==> src/rtl/hls_deadlock_multi_monitor.sv <==
// hls_deadlock_multi_monitor: qualified deadlock detector for HLS dataflow regions with sticky debug capture
//   clock, reset_n        : rising-edge clock, asynchronous active-low reset
//   enable, clear         : monitor enable; synchronous clear of sticky/snapshot/counter
//   axis_block_sigs       : per-stream blocked flags
//   inst_idle_sigs/_block : per-instance idle and blocked flags
//   block                 : stall persisted HOLD_CYCLES edges
//   block_sticky          : set on first block rise, held until clear
//   first_src             : {inst_block_sigs, axis_block_sigs} captured at the first rise
//   episode_count         : saturating count of block rises
module hls_deadlock_multi_monitor #(
  parameter int N_AXIS = 4,
  parameter int N_INST = 4,
  parameter int HOLD_CYCLES = 16,
  parameter int CNT_W = 16
) (
  input  logic                     clock,
  input  logic                     reset_n,
  input  logic                     enable,
  input  logic                     clear,
  input  logic [N_AXIS-1:0]        axis_block_sigs,
  input  logic [N_INST-1:0]        inst_idle_sigs,
  input  logic [N_INST-1:0]        inst_block_sigs,
  output logic                     block,
  output logic                     block_sticky,
  output logic [N_INST+N_AXIS-1:0] first_src,
  output logic [CNT_W-1:0]         episode_count
);
  localparam int PW = $clog2(HOLD_CYCLES + 1);
  logic [PW-1:0] pcnt;
  logic raw, block_nxt, rise;
  // an instance stall needs every process idle or blocked with at least one blocked; all-idle is a clean finish
  always_comb begin
    raw = enable & ((|axis_block_sigs) | ((&(inst_idle_sigs | inst_block_sigs)) & (|inst_block_sigs)));
    block_nxt = raw & (pcnt >= PW'(HOLD_CYCLES - 1));
    rise = block_nxt & ~block;
  end
  always_ff @(posedge clock or negedge reset_n) begin
    if (!reset_n) begin
      pcnt <= '0;
      block <= 1'b0;
      block_sticky <= 1'b0;
      first_src <= '0;
      episode_count <= '0;
    end else begin
      pcnt <= !raw ? '0 : (pcnt == PW'(HOLD_CYCLES)) ? pcnt : pcnt + 1'b1;
      block <= block_nxt;
      // clear wins over a coincident rise for the debug registers only
      if (clear) begin
        block_sticky <= 1'b0;
        first_src <= '0;
        episode_count <= '0;
      end else if (rise) begin
        block_sticky <= 1'b1;
        if (!block_sticky) first_src <= {inst_block_sigs, axis_block_sigs};
        if (episode_count != '1) episode_count <= episode_count + 1'b1;
      end
    end
  end
endmodule
==> config.mk <==
export PLATFORM = asap7
export DESIGN_NAME = hls_deadlock_multi_monitor
export DESIGN_NICKNAME = d
export VERILOG_FILES = /design/src/rtl/hls_deadlock_multi_monitor.sv
export SDC_FILE = /design/constraint.sdc
export NUM_CORES = 1
export LEC_CHECK = 0
export BUFFER_PORTS_ARGS = -buffer_cell BUFx2_ASAP7_75t_R
export CAP_MARGIN = 30
export CORE_MARGIN = 1.5
export CORE_UTILIZATION = 46
export CORNER = TC
export DETAILED_ROUTE_END_ITERATION = 8
export PLACE_DENSITY = 0.7
export SLEW_MARGIN = 15
export SYNTH_ARGS = -nofsm -noshare
export SYNTH_HDL_FRONTEND = slang
export SYNTH_SLANG_ARGS = --single-unit
==> constraint.sdc <==
# times in ps, capacitances in fF
create_clock -name clock -period 360 [get_ports clock]
set_input_delay 0 -clock clock [delete_from_list [all_inputs] [get_ports clock]]
set_output_delay 0 -clock clock [all_outputs]
set_load 2 [all_outputs]
==> asap7_excerpts/config.mk <==
# Excerpt of asap7/config.mk
# A value set with ?= is a default, which the design's own settings replace.
export DONT_USE_CELLS          = *x1p*_ASAP7* *xp*_ASAP7*
export DONT_USE_CELLS          += SDF* ICG*
export IO_PLACER_H             ?= M4
export IO_PLACER_V             ?= M5
export PLACE_DENSITY ?= 0.60
export MIN_ROUTING_LAYER       ?= M2
export MIN_CLK_ROUTING_LAYER   ?= M4
export MAX_ROUTING_LAYER       ?= M7
==> asap7_excerpts/tech.lef <==
# Excerpt of asap7/lef/asap7_tech_1x_201209.lef
LAYER M2
  TYPE ROUTING ;
  DIRECTION HORIZONTAL ;
  WIDTH 0.018 ;
  PITCH 0.045 0.036 ;
END M2
LAYER M3
  TYPE ROUTING ;
  DIRECTION VERTICAL ;
  PITCH 0.036 ;
  WIDTH 0.018 ;
END M3
LAYER M4
  TYPE ROUTING ;
  DIRECTION HORIZONTAL ;
  PITCH 0.048 ;
  WIDTH 0.024 ;
END M4
LAYER M5
  TYPE ROUTING ;
  DIRECTION VERTICAL ;
  PITCH 0.048 ;
  WIDTH 0.024 ;
END M5
LAYER M6
  TYPE ROUTING ;
  DIRECTION HORIZONTAL ;
  PITCH 0.064 ;
  WIDTH 0.032 ;
END M6
LAYER M7
  TYPE ROUTING ;
  DIRECTION VERTICAL ;
  PITCH 0.064 ;
  WIDTH 0.032 ;
  TYPE ROUTING ;
  DIRECTION VERTICAL ;
END M7
# Excerpt of asap7/lef/asap7sc7p5t_28_R_1x_220121a.lef
SITE asap7sc7p5t
  CLASS CORE ;
  SIZE 0.054 BY 0.270 ;
END asap7sc7p5t
==> asap7_excerpts/setRC.tcl <==
# Excerpt of asap7/setRC.tcl
# kohm/um and fF/um, for estimates until the routed wires are extracted.
set_layer_rc -layer M2 -resistance 4.62311E-02 -capacitance 1.84542E-01
set_layer_rc -layer M3 -resistance 3.63251E-02 -capacitance 1.53955E-01
set_layer_rc -layer M4 -resistance 2.03083E-02 -capacitance 1.89434E-01
set_layer_rc -layer M5 -resistance 1.93005E-02 -capacitance 1.71593E-01
set_layer_rc -layer M6 -resistance 1.18619E-02 -capacitance 1.76146E-01
set_layer_rc -layer M7 -resistance 1.25311E-02 -capacitance 1.47030E-01
set_wire_rc -signal -resistance 3.23151E-02 -capacitance 1.73323E-01
set_wire_rc -clock -resistance 5.13971E-02 -capacitance 1.44549E-01
==> asap7_excerpts/cells.lib <==
/* Excerpt of the cell library that the flow read, with its values unchanged. Cells: for some kinds
   of gate, the type with the most total area after synthesis of run 1. Some cells of the worst
   setup path after layout of run 1 are included. Some of that path's arcs have their delay table,
   with only the index points near the path's slews and loads. Units and nominal conditions, the
   same in each file, are given once. Other cells, attributes and tables are omitted. */
/* asap7/lib/NLDM/asap7sc7p5t_AO_RVT_TT_nldm_211120.lib.gz */
library (asap7sc7p5t_AO_RVT_TT_nldm_211120) {
  delay_model : table_lookup;
  capacitive_load_unit (1,ff);
  leakage_power_unit : "1pW";
  time_unit : "1ps";
  voltage_unit : "1V";
  nom_temperature : 25;
  nom_voltage : 0.7;
  operating_conditions (PVT_0P7V_25C) {
    process : 1;
    temperature : 25;
    voltage : 0.7;
  }
  cell (AO22x2_ASAP7_75t_R) {
    area : 0.1458;
    leakage_power () {
      value : 189.949;
    }
    pin (Y) {
      direction : output;
      function : "(A1 * A2) + (B1 * B2)";
    }
    pin (A1) {
      direction : input;
      capacitance : 0.510194;
    }
    pin (A2) {
      direction : input;
      capacitance : 0.558678;
    }
    pin (B1) {
      direction : input;
      capacitance : 0.546109;
    }
    pin (B2) {
      direction : input;
      capacitance : 0.584891;
    }
  }
}
/* asap7/lib/NLDM/asap7sc7p5t_INVBUF_RVT_TT_nldm_220122.lib.gz */
library (asap7sc7p5t_INVBUF_RVT_TT_nldm_211120) {
  cell (INVx1_ASAP7_75t_R) {
    area : 0.04374;
    leakage_power () {
      value : 51.1588;
    }
    pin (Y) {
      direction : output;
      function : "!A";
    }
    pin (A) {
      direction : input;
      capacitance : 0.619928;
    }
  }
}
/* asap7/lib/NLDM/asap7sc7p5t_SEQ_RVT_TT_nldm_220123.lib */
library (asap7sc7p5t_SEQ_RVT_TT_nldm_220123) {
  lu_table_template (delay_template_7x7) {
    variable_1 : input_net_transition;
    variable_2 : total_output_net_capacitance;
  }
  cell (DFFASRHQNx1_ASAP7_75t_R) {
    area : 0.37908;
    leakage_power () {
      value : 288.555;
    }
    pin (QN) {
      direction : output;
      function : "IQN";
      timing () {
        related_pin : "CLK";
        timing_sense : non_unate;
        timing_type : rising_edge;
        cell_fall (delay_template_7x7) {
          index_1 ("10, 20, 40, 80");
          index_2 ("2.88, 5.76, 11.52");
          values ( \
            "68.9454, 82.3745, 103.994", \
            "72.3062, 85.7377, 107.359", \
            "77.9739, 91.4094, 113.046", \
            "86.1947, 99.6339, 121.274" \
          );
        }
      }
    }
    pin (CLK) {
      direction : input;
      capacitance : 0.462899;
    }
    pin (D) {
      direction : input;
      capacitance : 0.561679;
    }
    pin (RESETN) {
      direction : input;
      capacitance : 0.73979;
    }
    pin (SETN) {
      direction : input;
      capacitance : 1.07945;
    }
    ff (IQN,IQNN) {
      clear : "!SETN";
      clocked_on : "CLK";
      next_state : "!D";
      preset : "!RESETN";
    }
  }
}
/* asap7/lib/NLDM/asap7sc7p5t_SIMPLE_RVT_TT_nldm_211120.lib.gz */
library (asap7sc7p5t_SIMPLE_RVT_TT_nldm_211120) {
  lu_table_template (delay_template_7x7_x1) {
    variable_1 : input_net_transition;
    variable_2 : total_output_net_capacitance;
  }
  cell (AND3x2_ASAP7_75t_R) {
    area : 0.10206;
    pin (Y) {
      direction : output;
      function : "(A * B * C)";
      timing () {
        related_pin : "B";
        timing_sense : positive_unate;
        timing_type : combinational;
        cell_rise (delay_template_7x7_x1) {
          index_1 ("10, 20");
          index_2 ("1.44, 2.88");
          values ( \
            "29.0595, 33.2905", \
            "31.3807, 35.5937" \
          );
        }
      }
    }
    pin (A) {
      direction : input;
      capacitance : 0.590458;
    }
    pin (B) {
      direction : input;
      capacitance : 0.550805;
    }
    pin (C) {
      direction : input;
      capacitance : 0.584114;
    }
  }
  cell (NOR2x1_ASAP7_75t_R) {
    area : 0.08748;
    pin (Y) {
      direction : output;
      function : "(!A * !B)";
      timing () {
        related_pin : "B";
        timing_sense : negative_unate;
        timing_type : combinational;
        cell_rise (delay_template_7x7_x1) {
          index_1 ("40, 80");
          index_2 ("1.44, 2.88, 5.76");
          values ( \
            "20.4139, 27.8606, 39.4473", \
            "26.358, 36.3008, 51.8688" \
          );
        }
      }
    }
    pin (A) {
      direction : input;
      capacitance : 1.00136;
    }
    pin (B) {
      direction : input;
      capacitance : 1.01718;
    }
  }
  cell (OR3x1_ASAP7_75t_R) {
    area : 0.08748;
    pin (Y) {
      direction : output;
      function : "(A) + (B) + (C)";
      timing () {
        related_pin : "C";
        timing_sense : positive_unate;
        timing_type : combinational;
        cell_rise (delay_template_7x7_x1) {
          index_1 ("40, 80");
          index_2 ("0.72, 1.44, 2.88");
          values ( \
            "23.645, 26.787, 32.7036", \
            "29.68, 32.863, 38.6719" \
          );
        }
      }
    }
    pin (A) {
      direction : input;
      capacitance : 0.591509;
    }
    pin (B) {
      direction : input;
      capacitance : 0.553062;
    }
    pin (C) {
      direction : input;
      capacitance : 0.553348;
    }
  }
  cell (OR4x2_ASAP7_75t_R) {
    area : 0.11664;
    pin (Y) {
      direction : output;
      function : "(A) + (B) + (C) + (D)";
      timing () {
        related_pin : "B";
        timing_sense : positive_unate;
        timing_type : combinational;
        cell_fall (delay_template_7x7_x1) {
          index_1 ("40, 80");
          index_2 ("1.44, 2.88, 5.76");
          values ( \
            "51.0508, 55.7372, 63.1759", \
            "59.5007, 64.3237, 71.7995" \
          );
        }
      }
    }
    pin (A) {
      direction : input;
      capacitance : 0.594252;
    }
    pin (B) {
      direction : input;
      capacitance : 0.551577;
    }
    pin (C) {
      direction : input;
      capacitance : 0.548324;
    }
    pin (D) {
      direction : input;
      capacitance : 0.565738;
    }
  }
  cell (OR5x1_ASAP7_75t_R) {
    area : 0.11664;
    pin (Y) {
      direction : output;
      function : "(A) + (B) + (C) + (D) + (E)";
      timing () {
        related_pin : "E";
        timing_sense : positive_unate;
        timing_type : combinational;
        cell_fall (delay_template_7x7_x1) {
          index_1 ("20, 40");
          index_2 ("5.76, 11.52, 23.04");
          values ( \
            "72.0801, 92.6114, 130.787", \
            "75.3126, 95.836, 134.026" \
          );
        }
      }
    }
    pin (A) {
      direction : input;
      capacitance : 0.516661;
    }
    pin (B) {
      direction : input;
      capacitance : 0.469667;
    }
    pin (C) {
      direction : input;
      capacitance : 0.468006;
    }
    pin (D) {
      direction : input;
      capacitance : 0.468636;
    }
    pin (E) {
      direction : input;
      capacitance : 0.505944;
    }
  }
}
=== Use of the excerpt's cells after synthesis of run 1 ===
{| class="wikitable"
|+ Cells by type
! cell type !! number !! total area (µm²)
|-
| DFFASRHQNx1 || 31 || 11.751
|-
| INVx1 || 30 || 1.312
|-
| AO22x2 || 8 || 1.166
|-
| OR3x1 || 10 || 0.875
|-
| AND3x2 || 4 || 0.408
|-
| NOR2x1 || 4 || 0.350
|-
| OR4x2 || 2 || 0.233
|-
| OR5x1 || 2 || 0.233
|-
| other types (23) || 74 || 7.990
|-
| total || 165 || 24.319
|}

=== Cell delays on the worst setup path of the routed design of run 1 ===
With extracted wires. A load is pins plus wire; the timer also models wire resistance, so a delay can differ from the table's value at that load.

* Kind: reg2reg
* Clock arrival at the launching flip-flop: 50.2 ps

{| class="wikitable"
|+ Arc by arc
! cell type !! pins !! edges !! wire delay to the input (ps) !! slew at the input (ps) !! fanout !! output load (fF) !! cell delay (ps) !! output arrival (ps)
|-
| DFFASRHQNx1 || CLK to QN || rise to fall || 0.0 || 27.9 || 5 || 3.50 || 77.4 || 127.6
|-
| OR4x2 || B to Y || fall to fall || 0.1 || 43.0 || 3 || 2.31 || 54.4 || 182.1
|-
| OR5x1 || E to Y || fall to fall || 0.2 || 20.6 || 8 || 6.19 || 73.4 || 255.7
|-
| NOR2x1 || B to Y || fall to rise || 0.7 || 55.5 || 6 || 4.16 || 36.8 || 293.2
|-
| OR3x1 || C to Y || rise to rise || 0.5 || 50.2 || 2 || 1.62 || 29.0 || 322.7
|-
| AND3x2 || B to Y || rise to rise || 0.1 || 18.9 || 1 || 0.62 || 28.7 || 351.5
|}

* Arrival: 351.6 ps
* Data required time: 393.1 ps
* Setup slack: 41.5 ps

==> impl_results.md, run 1 <==
* Worst hold path type: in2reg
* Vias per inst at approximately 6.1
* Placer Congestion at a little over 0.5
* CP arrival at 352 ps
* CP endpoint kind: flop
* Clk root buf: BUFx2
* Cts bufs inserted at 5
* Status: completed
* Cell Pwr Density at around 4500 mW/mm^2
* Final Hold Vio Count at 0
* TNS Setup at 0 ps
* CP bufs+invs at 0
* Detail Placement HPWL at between 300 and 400 um
* Detail Route Antenna Nets at 0
* Tmin final at 318 ps
* Largest net degree at the start of global routing at 32
* Initial DRC Count at around 80
* Final setup viols at 0
* Netlist cell types at 31
* Lkg Pwr at between 20 and 25 nW
* Pwr Total at approximately 0.15 mW
* Share of cells above drive strength 1 at between 40% and 50%
* GRT M4 Usage at 2.38%
* Delay-heaviest family, CP: simple AND/OR/NAND/NOR gates
* Max_cap viols at 0
* Syn_area_per_cell at 0.147 um^2
* CP startpoint kind: flop
* Final wirelength at approximately 500 um
* Vias in the first global route at roughly 1800
* Yosys warnings at 1
* NumNets Final at around 280
* H-tree depth at 2
* Worst-path fanout max at 8
* Async SR Flop Fraction at 100%
* # rows at 26
* Ys flop type: DFFASRHQNx1
* M3 Track Usage GR at 10.9%
* Total core area at between 50 and 60 um^2
* Vias at roughly 1900
* DR WL/cell at between 1.5 and 2 um
* Unrepaired setup endpoints after global routing: no
* Deepest clock path buffer count at 2
* CP Class: reg2reg
* Drt drc at 0
* Port bufs at 41
* Cell with the most instances after synthesis: DFFASRHQNx1
* Die Ht at 10.3 um
* DR pass1 iterations at 3
* Crit-path cells: OR4x2 > OR5x1 > NOR2x1 > OR3x1 > AND3x2
* Commonest cells post-synth: DFFASRHQNx1, INVx1, AND3x1, AO21x1, OR3x1
* M2 Use GR at between 10% and 20%
* First-pass GRT wire length at approximately 850 um
* Layer with the highest usage: M2
* Register area share after synthesis at about half
* Synth top area cells: DFFASRHQNx1, INVx1, AO22x2, AND3x1, AO21x1
* Latest clock arrival within the worst-skew pair at just over 50 ps
* Antenna fix cells at 0
* Fin. max-slew vios at 0
* Total track usage at 6.07%
* Starting density of the core at approximately 48%
* Post-synth top area cell: DFFASRHQNx1
* Max_slew headroom at 58.9%
* Maximum clock rate at roughly 3100 MHz
* Yosys top cell area share at 48.3%
* Die area at 105 um^2
* Ports at 42
* Clock Sinks at 31
* Max IR drop VDD at between 1 and 1.5 mV
* Max incr delay on CP at around 77 ps
* Gate Count Post-Synth at 165
* Syn Std Cell Area at about 24 um^2
* Area delta synth->final at 32.4%
* Grt total ovfl at 0
* Fraction of the cycle the final worst path needs at 88.5%
* Slowest-stage cell, CP: DFFASRHQNx1
* Die X-Extent at about 10 um
* Post-Route Skew at around 4.5 ps
* FF+latch count, synth at 31
* Clock-pin slew on the worst setup and hold paths at 30 ps
* Worst-margin pin slew at ~130 ps
* CP required at 393 ps
* TritonCTS clock tree: done
-- layout by cell type (no fill, tap or decap), types with 2 or more instances in the layout --
cell and count:
AND2x2 4, AND3x1 10, AND3x2 4, AND4x1 2
AND5x1 2, AO21x1 10, AO22x2 8, AO31x2 2
AOI211x1 3, AOI21x1 5, BUFx2 73, DFFASRHQNx1 31
INVx1 30, NAND2x1 4, NOR2x1 4, OA211x2 3
OA21x2 5, OA22x2 2, OAI21x1 3, OR2x2 3
OR3x1 10, OR4x1 6, OR4x2 2, OR5x1 2
TIEHIx1 31
-- flip-flops by register name, summed over array words and instances, names as in the netlist --
signal and count:
episode_count 16, first_src 8, pcnt 5, block 1
block_sticky 1
-- worst reg2reg max path: stages, from the launching register on --
cell	delay [ps]
DFFASRHQNx1	77
OR4x2	55
OR5x1	74
NOR2x1	37
OR3x1	30
AND3x2	29
-- worst paths after layout --
path | from | endpoint | slack [ps] | cells past startpoint
max in group asynchronous | reset_n | episode_count[2] | 314 | 4
worst min register to register | episode_count[15] | episode_count[15] | 62 | 1
worst max register to register | episode_count[10] | episode_count[3] | 42 | 5
min in group asynchronous | reset_n | pcnt[1] | 12 | 4
worst min-delay path | axis_block_sigs[0] | first_src[0] | 2 | 4
worst max-delay path | episode_count[10] | episode_count[3] | 42 | 5
-- kinds of logic after synthesis --
kind of cell,count (synthesis),synth area share [%]
and+or+nand+nor,54,21.2
AOI/OAI and AO/OA,42,21.9
buffers and inverters,36,7.73
DFF,31,48.3
xor gates and xnor gates,1,0.659
other,1,0.180
-- repair_timing --
action,in CTS,in global routing
resized for setup,0,0
setup buffers,0,0
hold buffers,23,2
endpoints found under the hold margin,46,2
-- layout make-up --
class / count / area [um^2]
Fill cell: 288 / 18.6
Sequential cell: 31 / 11.8
Multi-Input combinational cell: 97 / 10.6
Timing Repair Buffer: 67 / 4.90
Tap cell: 52 / 1.52
Tie cell: 31 / 1.36
Inverter: 30 / 1.31
Clock buffer: 8 / 0.714
-- stage by stage --
step	setup WS (ps)	utilization, %	hold slack [ps]	instances	cell area [um^2]
floorplan	67.7	-	-21.2	195	25.6
global placement	50.8	58.4	27.5	283	29.7
detailed placement	48.2	58.4	27.4	283	29.7
CTS	44.1	63.1	0.460	314	32.0
global route	36.0	63.4	0.269	316	32.2
finish	41.5	63.4	2.21	316	32.2
-- report_power, final --
group,leakage (nW),internal [mW],switching [mW],total (mW)
logic,18.2,0.00998,0.0104,0.0204
clock network,0.784,0.0311,0.0341,0.0652
registers,4.39,0.0584,0.00250,0.0609
-- metal layers --
metal,vias to the layer above,wire length (um)
M5,0,25
M6,0,0
M4,31,44
M1,740,-
M3,114,237
M2,1036,207
M7,-,0
Note: power is estimated with default switching activity, not from simulation.
==> inputs of run 2 (changes only) <==
--- a/config.mk
+++ b/config.mk
@@ -7,11 +7,13 @@
 export LEC_CHECK = 0
 export BUFFER_PORTS_ARGS = -buffer_cell BUFx2_ASAP7_75t_R
 export CAP_MARGIN = 30
+export CELL_PAD_IN_SITES_DETAIL_PLACEMENT = 0
+export CELL_PAD_IN_SITES_GLOBAL_PLACEMENT = 1
 export CORE_MARGIN = 1.5
-export CORE_UTILIZATION = 46
+export CORE_UTILIZATION = 43
 export CORNER = TC
 export DETAILED_ROUTE_END_ITERATION = 8
-export PLACE_DENSITY = 0.7
+export PLACE_DENSITY_LB_ADDON = 0.1
 export SLEW_MARGIN = 15
 export SYNTH_ARGS = -nofsm -noshare
 export SYNTH_HDL_FRONTEND = slang
==> run 2 against run 1 <==
Sequential cell count stayed put. Sequential power hardly changed. Critical path depth stayed put. Critical endpoint unchanged. Largest cell class unchanged.
==> impl_results.md, run 2 (synthesized netlist as in run 1, its figures left out) <==
* Crit path from: episode_count[10]
* TNS Setup at 0 ps (unchanged)
* HP Start: inst_block_sigs[2]
* End point of the critical path: episode_count[3]
* # rows at 27 (+3.8%)
* RR Startpoint: episode_count[10]
* Die X-Extent at 10.5 um (+2.4%)
* Grt total ovfl at 0 (unchanged)
* Clock Sinks at 31 (unchanged)
* Dpl cells at 285 (+0.71%)
* Cell Pwr Density at 4720 mW/mm^2 (+3.7%)
* Most flops, register: episode_count
* TritonCTS clock tree: done
* Crit-path cells: OR4x2 > OR5x1 > NOR2x1 > OR3x1 > AND3x2
* Max IR drop VDD at 1.75 mV (+58%)
* Dpl cell area at 29.7 um^2 (+0.20%)
* Fin area at 32.6 um^2 (+1.4%)
* Total track usage at 5.99% (-0.076 points)
* Fin. max-slew vios at 0 (unchanged)
* Biggest regs: episode_count x16, first_src x8, pcnt x5
* Worst-path fanout max at 8 (unchanged)
* Antenna fix cells at 0 (unchanged)
* Layout Cells excl Fill at 322 (+1.9%)
* Port bufs at 41 (unchanged)
* Cts bufs inserted at 5 (unchanged)
* Worst-case reg-to-reg path depth at 5 (unchanged)
* Detail Route Antenna Nets at 0 (unchanged)
* DR pass1 iterations at 2 (-1)
* Reg2reg setup slack at 40 ps (about the same)
* Status: completed
* Vias at 1965 (+2.3%)
* Slowest-stage cell, CP: DFFASRHQNx1
* Max incr delay on CP at 78 ps (about the same)
* Ports at 42 (unchanged)
* First-pass GRT wire length at 857 um (+1.2%)
* DR WL/cell at 1.66 um (+2.3%)
* Detail Placement HPWL at 384 um (+2.3%)
* CP startpoint kind: flop
* Area delta synth->final at 34.2%
* Clk root buf: BUFx2
* WL M2 at 209 um (+0.97%)
* Worst-margin pin slew at 136 ps (+4.40 ps)
* Fraction of the cycle the final worst path needs at 88.8% (+0.35 points)
* Total core area at 54.7 um^2 (+7.7%)
* Tmin final at 320 ps (+1.25 ps)
* CP arrival at 354 ps (+2 ps)
* Fillers at 299 (+3.8%)
* Final wirelength at 535 um (+4.3%)
* Hold Path Stages at 4 (unchanged)
* Most frequent cells in the layout: BUFx2, DFFASRHQNx1, TIEHIx1, INVx1
* Die Ht at 10.5 um (+2.4%)
* CP Class: reg2reg
* Final Hold Vio Count at 0 (unchanged)
* Final setup viols at 0 (unchanged)
* Starting density of the core at 44.4% (-3.4 points)
* CP endpoint kind: flop
* M4 WL at 44 um (unchanged)
* Commonest non-fill, non-tap cell in the layout: BUFx2
* Lkg Pwr at 24.2 nW (+3.6%)
* H-tree depth at 2 (unchanged)
* Vias per inst at 6.10 (+0.38%)
* Clock-pin slew on the worst setup and hold paths at 31 ps (+2 ps)
* Die area at 111 um^2 (+4.9%)
* CP required at 394 ps (about the same)
* Deepest clock path buffer count at 2 (unchanged)
* Latest clock arrival within the worst-skew pair at 51 ps (about the same)
* Placer Congestion at 0.523 (+1.1%)
* Max_slew headroom at 57.5% (-1.4 points)
* NumNets Final at 283 (+1.4%)
* Post-Route Skew at 4.24 ps (-0.273 ps)
* Largest net degree at the start of global routing at 32 (unchanged)
* Max reg flops at 16 (unchanged)
* Post-CTS Setup Inserts at 0 (unchanged)
* Share of cells above drive strength 1 at 42.5% (+0.87 points)
* Worst hold path type: in2reg
* Drt drc at 0 (unchanged)
* Vias in the first global route at 1819 (+3.7%)
* Maximum clock rate at 3130 MHz (-0.39%)
* Initial DRC Count at 38 (-53%)
* Max_cap viols at 0 (unchanged)
* Pwr Total at 0.154 mW (+5.2%)
* Worst R2R End: episode_count[3]
* Unrepaired setup endpoints after global routing: no
* Routed M3 length at 258 um (+8.9%)
## run 2: changes by cell type in the layout (fill, tap and decap cells not counted)
cell,delta
BUFx2,+2
BUFx8,+1
INVx3,+1
## run 2: cell type report
cell class                      count  area (um^2)  share of cell area (%)
Sequential cell                    31         11.8                    36.0
Tap cell                           54         1.57                    4.82
Clock buffer                        7        0.744                    2.28
Multi-Input combinational cell     97         10.6                    32.6
Inverter                           30         1.31                    4.02
Clock inverter                      1       0.0729                   0.223
Timing Repair Buffer               71         5.19                    15.9
Tie cell                           31         1.36                    4.15
## run 2: report_power, final
| part | internal [mW] | switching [mW] | leakage, nW |
|---|---|---|---|
| sequential | 0.0583 | 0.00270 | 4.39 |
| combinational | 0.00971 | 0.0103 | 18.8 |
| clock | 0.0361 | 0.0369 | 0.964 |
| total | 0.104 | 0.0499 | 24.2 |
## run 2: stage by stage
| stage | setup slack, ps | util (%) | hold WS (ps) |
|---|---|---|---|
| 3_3_place_gp | 49.5 | 54.3 | 27.3 |
| 4_1_cts | 42.5 | 59.7 | 1.47 |
| 3_5_place_dp | 46.1 | 54.3 | 27.1 |
| 5_1_grt | 33.9 | 59.7 | 0.475 |
| 2_1_floorplan | 67.7 | - | -21.2 |
| 6_report | 40.3 | 59.7 | 3.21 |
## run 2: repair_timing
item	CTS	global route
endpoints found under the hold margin	46	0
resized for setup	0	0
hold buffers	29	0
## run 2: metal layers
metal / track usage [%] / part of all wire (%)
M2: 13.0 / 39
M6: 0 / 0
M3: 11.9 / 48
M5: 2.11 / 4.3
M7: 0 / 0
M4: 2.19 / 8.2
## run 2: worst min-delay path by stage
stage	to
finish	first_src[6]
global route	first_src[6]
CTS	first_src[6]
detailed placement	first_src[3]
global placement	first_src[3]
floorplan	block
## run 2: worst max-delay path, delay by kind of cell, from the launching register on
family | cells | cell delay, ps
flops | 1 | 78
simple gates | 5 | 223
